$ cat src/rtl/kmc_misc_gen.sv
// kmc_misc_gen: KMC11-class miscellaneous control/status register.
// Latency: register fields update one clk after i_ld; irq pulse is combinational;
//   timer expiry pulses one clk after the tick edge at which a count leaves 1.
// Backpressure: none; i_ld is a plain write strobe and is always accepted.
//
// Ports:
//   clk, rst       clock; synchronous active-high reset
//   i_init         soft init, identical in effect to rst
//   i_ld           register write strobe
//   i_wdata        write data from the microsequencer ALU
//   i_irqi         interrupt-out state, shown on the readback MSB
//   i_set_sticky   hardware set of sticky error bits
//   o_irq_set      IRQ trigger pulse (i_ld & i_wdata MSB)
//   o_tmr_expire   one-clk expiry pulse per timer
//   o_ctl          plain R/W control bits, LSB-aligned
//   o_rdata        register readback
//
// Register layout, MSB to LSB:
//   [WIDTH-1]                    IRQ (write: trigger pulse, read: i_irqi)
//   [WIDTH-2 : WIDTH-1-NTMR]     timers, timer i at bit WIDTH-1-NTMR+i
//                                (write 1: start/retrigger, read 1: idle)
//   [WIDTH-2-NTMR : NSTKY]       plain control bits
//   [NSTKY-1 : 0]                sticky error bits

module kmc_misc_gen #(
  parameter int              WIDTH        = 8,
  parameter int              NTMR         = 2,
  parameter int              CNTW         = 12,
  parameter int              TMRVAL       = 3000,
  parameter int              PRESCALE     = 1,
  parameter logic [NTMR-1:0] TMR_PERIODIC = '0,
  parameter int              NSTKY        = 1
) (
  input  logic                          clk,
  input  logic                          rst,
  input  logic                          i_init,
  input  logic                          i_ld,
  input  logic [WIDTH-1:0]              i_wdata,
  input  logic                          i_irqi,
  input  logic [NSTKY-1:0]              i_set_sticky,
  output logic                          o_irq_set,
  output logic [NTMR-1:0]               o_tmr_expire,
  output logic [WIDTH-NTMR-NSTKY-2:0]   o_ctl,
  output logic [WIDTH-1:0]              o_rdata
);

  localparam int NCTL    = WIDTH - NTMR - NSTKY - 1;
  localparam int TMR_LSB = WIDTH - 1 - NTMR;
  localparam int CTL_LSB = NSTKY;

  // Prescaler counter width; a single bit is kept even when PRESCALE=1 so the
  // logic stays uniform (the counter then simply sits at zero).
  localparam int            PW       = (PRESCALE > 1) ? $clog2(PRESCALE) : 1;
  localparam logic [PW-1:0] PRE_LAST = PW'(PRESCALE - 1);

  localparam logic [CNTW-1:0] RELOAD  = CNTW'(TMRVAL);
  localparam logic [CNTW-1:0] CNT_ONE = CNTW'(1);

  logic              w_clr;
  logic              w_tick;
  logic [PW-1:0]     r_pre;
  logic [NCTL-1:0]   r_ctl;
  logic [NSTKY-1:0]  r_sticky;
  logic [NTMR-1:0]   w_tmr_idle;

  // Soft init and reset are indistinguishable to the register state.
  assign w_clr = rst | i_init;

  //--------------------------------------------------------------------------
  // Prescaler: free-running; timer writes never disturb its phase, which is
  // why expiry latency varies by up to one tick when PRESCALE > 1.
  //--------------------------------------------------------------------------
  assign w_tick = (r_pre == PRE_LAST);

  always_ff @(posedge clk) begin
    if (w_clr || w_tick) begin
      r_pre <= '0;
    end else begin
      r_pre <= r_pre + PW'(1);
    end
  end

  //--------------------------------------------------------------------------
  // IRQ trigger: pure write decode, nothing stored.
  //--------------------------------------------------------------------------
  assign o_irq_set = i_ld & i_wdata[WIDTH-1];

  //--------------------------------------------------------------------------
  // Plain control bits.
  //--------------------------------------------------------------------------
  always_ff @(posedge clk) begin
    if (w_clr) begin
      r_ctl <= '0;
    end else if (i_ld) begin
      r_ctl <= i_wdata[CTL_LSB +: NCTL];
    end
  end

  assign o_ctl = r_ctl;

  //--------------------------------------------------------------------------
  // Sticky error bits: a hardware set beats a software write in the same
  // cycle so an error can never be lost by a coincident clear.
  //--------------------------------------------------------------------------
  for (genvar gs = 0; gs < NSTKY; gs++) begin : g_stky
    always_ff @(posedge clk) begin
      if (w_clr) begin
        r_sticky[gs] <= 1'b0;
      end else if (i_set_sticky[gs]) begin
        r_sticky[gs] <= 1'b1;
      end else if (i_ld) begin
        r_sticky[gs] <= i_wdata[gs];
      end
    end
  end

  //--------------------------------------------------------------------------
  // Timers. Each counts down in prescaled ticks; the expiry pulse is
  // registered and fires on the tick that takes the count out of 1.
  //--------------------------------------------------------------------------
  for (genvar gi = 0; gi < NTMR; gi++) begin : g_tmr
    logic [CNTW-1:0] r_cnt;
    logic [CNTW-1:0] w_cnt_nxt;
    logic            r_exp;
    logic            w_exp_nxt;
    logic            w_wbit;

    assign w_wbit = i_wdata[TMR_LSB + gi];

    if (TMR_PERIODIC[gi]) begin : g_per
      // Periodic: writing 1 starts the timer, writing 0 stops it silently.
      logic r_run;
      logic w_run_nxt;

      always_comb begin
        w_run_nxt = r_run;
        w_cnt_nxt = r_cnt;
        w_exp_nxt = 1'b0;
        if (i_ld) begin
          if (w_wbit) begin
            w_run_nxt = 1'b1;
            w_cnt_nxt = RELOAD;
          end else begin
            w_run_nxt = 1'b0;
            w_cnt_nxt = '0;
          end
        end else if (w_tick && r_run && (r_cnt != '0)) begin
          if (r_cnt == CNT_ONE) begin
            // Reload instead of passing through 0, so the idle bit stays
            // low for as long as the timer runs.
            w_cnt_nxt = RELOAD;
            w_exp_nxt = 1'b1;
          end else begin
            w_cnt_nxt = r_cnt - CNT_ONE;
          end
        end
      end

      always_ff @(posedge clk) begin
        if (w_clr) begin
          r_run <= 1'b0;
        end else begin
          r_run <= w_run_nxt;
        end
      end
    end else begin : g_one
      // One-shot: writing 1 (re)triggers; writing 0 leaves the timer alone.
      always_comb begin
        w_cnt_nxt = r_cnt;
        w_exp_nxt = 1'b0;
        if (i_ld && w_wbit) begin
          w_cnt_nxt = RELOAD;
        end else if (w_tick && (r_cnt != '0)) begin
          w_cnt_nxt = r_cnt - CNT_ONE;
          w_exp_nxt = (r_cnt == CNT_ONE);
        end
      end
    end

    always_ff @(posedge clk) begin
      if (w_clr) begin
        r_cnt <= '0;
        r_exp <= 1'b0;
      end else begin
        r_cnt <= w_cnt_nxt;
        r_exp <= w_exp_nxt;
      end
    end

    assign w_tmr_idle[gi]   = (r_cnt == '0);
    assign o_tmr_expire[gi] = r_exp;
  end

  //--------------------------------------------------------------------------
  // Readback.
  //--------------------------------------------------------------------------
  assign o_rdata = {i_irqi, w_tmr_idle, r_ctl, r_sticky};

endmodule

$ cat config.mk
export PLATFORM = ihp-sg13g2
export DESIGN_NAME = kmc_misc_gen
export DESIGN_NICKNAME = d
export VERILOG_FILES = /design/src/rtl/kmc_misc_gen.sv
export SDC_FILE = /design/constraint.sdc
export NUM_CORES = 1
export LEC_CHECK = 0
export ABC_AREA = 1
export BUFFER_PORTS_ARGS = -buffer_cell sg13g2_buf_2
export CORE_MARGIN = 35
export CORE_UTILIZATION = 35
export CTS_CLUSTER_SIZE = 4
export DETAILED_ROUTE_END_ITERATION = 10
export GPL_TIMING_DRIVEN = 0
export HOLD_SLACK_MARGIN = 0.15
export PLACE_DENSITY = 0.59
export SLEW_MARGIN = 25
export SYNTH_ARGS = -nofsm -noshare
export SYNTH_HDL_FRONTEND = slang
export SYNTH_SLANG_ARGS = --single-unit
$ cat constraint.sdc
create_clock -name clk -period 2.59 [get_ports clk]
set_input_delay 0.1295 -clock clk [delete_from_list [all_inputs] [get_ports clk]]
set_output_delay 0.1295 -clock clk [all_outputs]
set_load 0.01 [all_outputs]
==> summary.txt <==
Cells and area
  – Final std cell area, no fill: 0.00396 mm²
  – Layout Nets: approximately 330
  – Area Growth Syn to Fin: 23.7%
  – Diodes inserted: 0
  – Share of cells above drive strength 1: about 15%
  – Fillers: 570
  – Final Non-Filler Cells: 317

Route
  – Pre-antenna DRT Iters: 4
  – Post-DR wirelength/cell: about 19 µm
  – Vias: about 1600
  – 1st-iter DRT viols: 53
  – WL Metal2: 3.62 mm
  – Vias per std cell: 4.96
  – Uppermost routed layer: Metal4
  – Routed WL: a little under 6 mm
  – Post-route ant nets: 0
  – Metal3 wire length: ~2.2 mm
  – WL Metal4: 73 µm
  – Drc violations: 0

Yosys
  – Largest area contributor in the netlist: dfrbpq_1
  – Ys Warns: 1
  – Post-Syn Instances: around 240
  – Unique masters post-synth: 21
  – Main area contributors after synthesis: dfrbpq_1 (49%), nand2_1 (11%), a21oi_1 (7.9%)
  – Mapped Area: approximately 0.0032 mm²
  – Post-synthesis average cell area: between 10 and 15 µm²
  – Synth top area share: slightly below 50%
  – Seq/Total Area, Yosys: slightly below 50%
  – FF+latch count, synth: 32

STA
  – Measured slew at the worst slew-check pin: roughly 0.33 ns
  – Final worst-path cycle share: between 50% and 60%
  – Max-slew headroom: between 80% and 90%
  – Fin crit period: around 1.4 ns
  – Setup TNS: 0 ns
  – Number of hold violations in the final report: 0
  – Worst Clk Skew: around 0.0025 ns
  – Setup ws final: between 1 and 1.5 ns
  – Max-slew violation count: 0
  – Max-fanout violation count: 0
  – Fmax: approximately 730 MHz
  – Unrepaired setup endpoints after global routing: no
  – Finish-stage setup viols: 0

Placed design
  – Pre-CTS WS: around 1.2 ns
  – HPWL after detailed placement: around 4.6 mm
  – IO buf count: 27
  – Routability Congestion: 0.475
  – Placed cell count: 301
  – Post-DP Area: around 0.0037 mm²

CTS
  – Clock Path Buffers: 2
  – TritonCTS Sinks: 32
  – CTS tree: done
  – Worst-skew pair later-pin latency: between 0.2 and 0.25 ns
  – Post-CTS sizing: 0
  – Worst-path clk slew: ~0.04 ns
  – TritonCTS Buffers: 9
  – Htree depth: 3
  – Clock root cell: buf_4

Floorplanning
  – Tapcells: 0
  – Num ports: 29
  – Die Ht: between 150 and 200 µm
  – Horiz. Die Dim: ~170 µm
  – Core Rows: 24
  – Core Footprint: ~0.0087 mm²
  – Initial Util: a little under two fifths
  – Die area: between 0.02 and 0.03 mm²

Flow run
  – MaxCap Viol Count: 0

Global routing
  – Initial antenna violation count: 0
  – First-pass GRT wire length: between 9 and 10 mm
  – Gr ovfl total: 0
  – Gr usage total: 3.21%
  – Largest net degree at the start of global routing: 9
  – Number of global-route vias before repair: 1603

Worst setup path
  – Max FO, Critical Path: 8
  – Crit path top cell by count: nand2b_1
  – Startpoint Class: register
  – Critical path type: reg -> reg
  – CP Buf/Inv Count: 2
  – Crit path DAT: approximately 1.5 ns
  – Slowest-stage cell, CP: dfrbpq_1
  – Slowest stage delay, CP: around 0.20 ns
  – Crit-path cells: nor2_2 > nand3b_1 > nor2_1 > nand2b_1 > nand2_2 > buf_1 > inv_1 > nand2b_1 > nand2_1 > a21oi_1
  – Critical path capture point type: register
  – Largest delay share family, worst path: simple AND/OR/NAND/NOR gates
  – Worst path required time: 2.68 ns

Power and ir drop
  – Power density cells: between 200 and 300 mW/mm²
  – Max VDD drop: slightly below 0.003 V
  – Static Leak: between 300 and 400 nW

Status
  – Status: complete, no violations

Hold path
  – Tightest Hold Check Type: in -> reg
[cell usage in the layout, fill, tap and decap left out, drive strengths merged]
master,instances
nor4,3
nand2,55
nor3,1
dlygate4sd3,7
tiehi,32
nand3b,1
tielo,1
buf,51
nand2b,5
nand3,18
nand4,3
dfrbpq,32
nor2b,5
xnor2,2
a21oi,28
nor2,29
o21ai,10
inv,34
[power by group]
| group | switching [W] | total [W] | internal, W |
|---|---|---|---|
| combinational | 0.000123 | 0.000202 | 0.0000788 |
| sequential | 0.0000120 | 0.000713 | 0.000701 |
| clock | 0.000113 | 0.000240 | 0.000127 |
| total | 0.000248 | 0.00115 | 0.000906 |
[repair_timing]
item | 4_1_cts | 5_1_grt
setup buffers | 0 | 0
endpoints found under the hold margin | 5 | 0
hold buffers | 7 | 0
[kinds of logic (layout without fill, tap and decap cells)]
logic type,count (synthesis),count (layout),synth area share (%)
buffers and inverters,43,92,7.95
other,2,33,0.454
xor gates and xnor gates,2,2,0.908
AOI/OAI and AO/OA,38,38,10.8
DFF,32,32,49.0
and+or+nand+nor,120,120,30.9
[area by class of cell]
type,count,area [µm²],area share (%)
Sequential cell,32,1570,39.6
Buffer,9,65.3,1.65
Multi-Input combinational cell,160,1360,34.4
Tie cell,33,240,6.06
Timing Repair Buffer,40,403,10.2
Inverter,34,189,4.77
Clock buffer,9,131,3.30
[routing by layer]
metal   up-vias  GRT usage, %
Metal1      903             -
Metal2      654          8.54
Metal3       15          4.71
Metal4        0             0
Metal5        -             0
[path summary, 6_finish.rpt]
| check | from | to | slack (ns) | cells after the start |
|---|---|---|---|---|
| max | g_tmr[0].r_cnt[0] | g_tmr[0].r_cnt[1] | 1.23 | 10 |
| min | i_wdata[6] | g_tmr[1].r_cnt[8] | 0.18 | 5 |
| max reg2reg | g_tmr[0].r_cnt[0] | g_tmr[0].r_cnt[1] | 1.23 | 10 |
| min reg2reg | g_tmr[0].r_cnt[2] | g_tmr[0].r_cnt[2] | 0.30 | 2 |
[sequential cells by signal, indices dropped and copies added (netlist names)]
signal / flops
g_tmr.r_cnt: 24
o_ctl: 4
g_tmr.r_exp: 2
r_pre: 1
r_sticky: 1
[Yosys cell counts, drive strengths merged]
cell    instances
a21oi          28
buf             9
dfrbpq         32
inv            34
nand2          55
nand2b          5
nand3          18
nand3b          1
nand4           3
nor2           29
nor2b           5
nor3            1
nor4            3
o21ai          10
tiehi           1
tielo           1
xnor2           2
[worst reg2reg max path, stage by stage (launching register included)]
cell and delay, ns:
dfrbpq_1 0.20, nor2_2 0.10, nand3b_1 0.17, nor2_1 0.15, nand2b_1 0.13, nand2_2 0.06
buf_1 0.16, inv_1 0.09, nand2b_1 0.06, nand2_1 0.05, a21oi_1 0.07
[per-stage QoR]
stage                     hold WS (ns)  total power [W]  util, %
after floorplan                  0.248         0.000860        -
after CTS                        0.174          0.00117     45.6
after global routing             0.192          0.00122     45.6
after detailed placement         0.294         0.000916     42.8
after global placement           0.291         0.000912     42.3
final                            0.182          0.00115     45.6
Power figures use the tool's default switching activity.
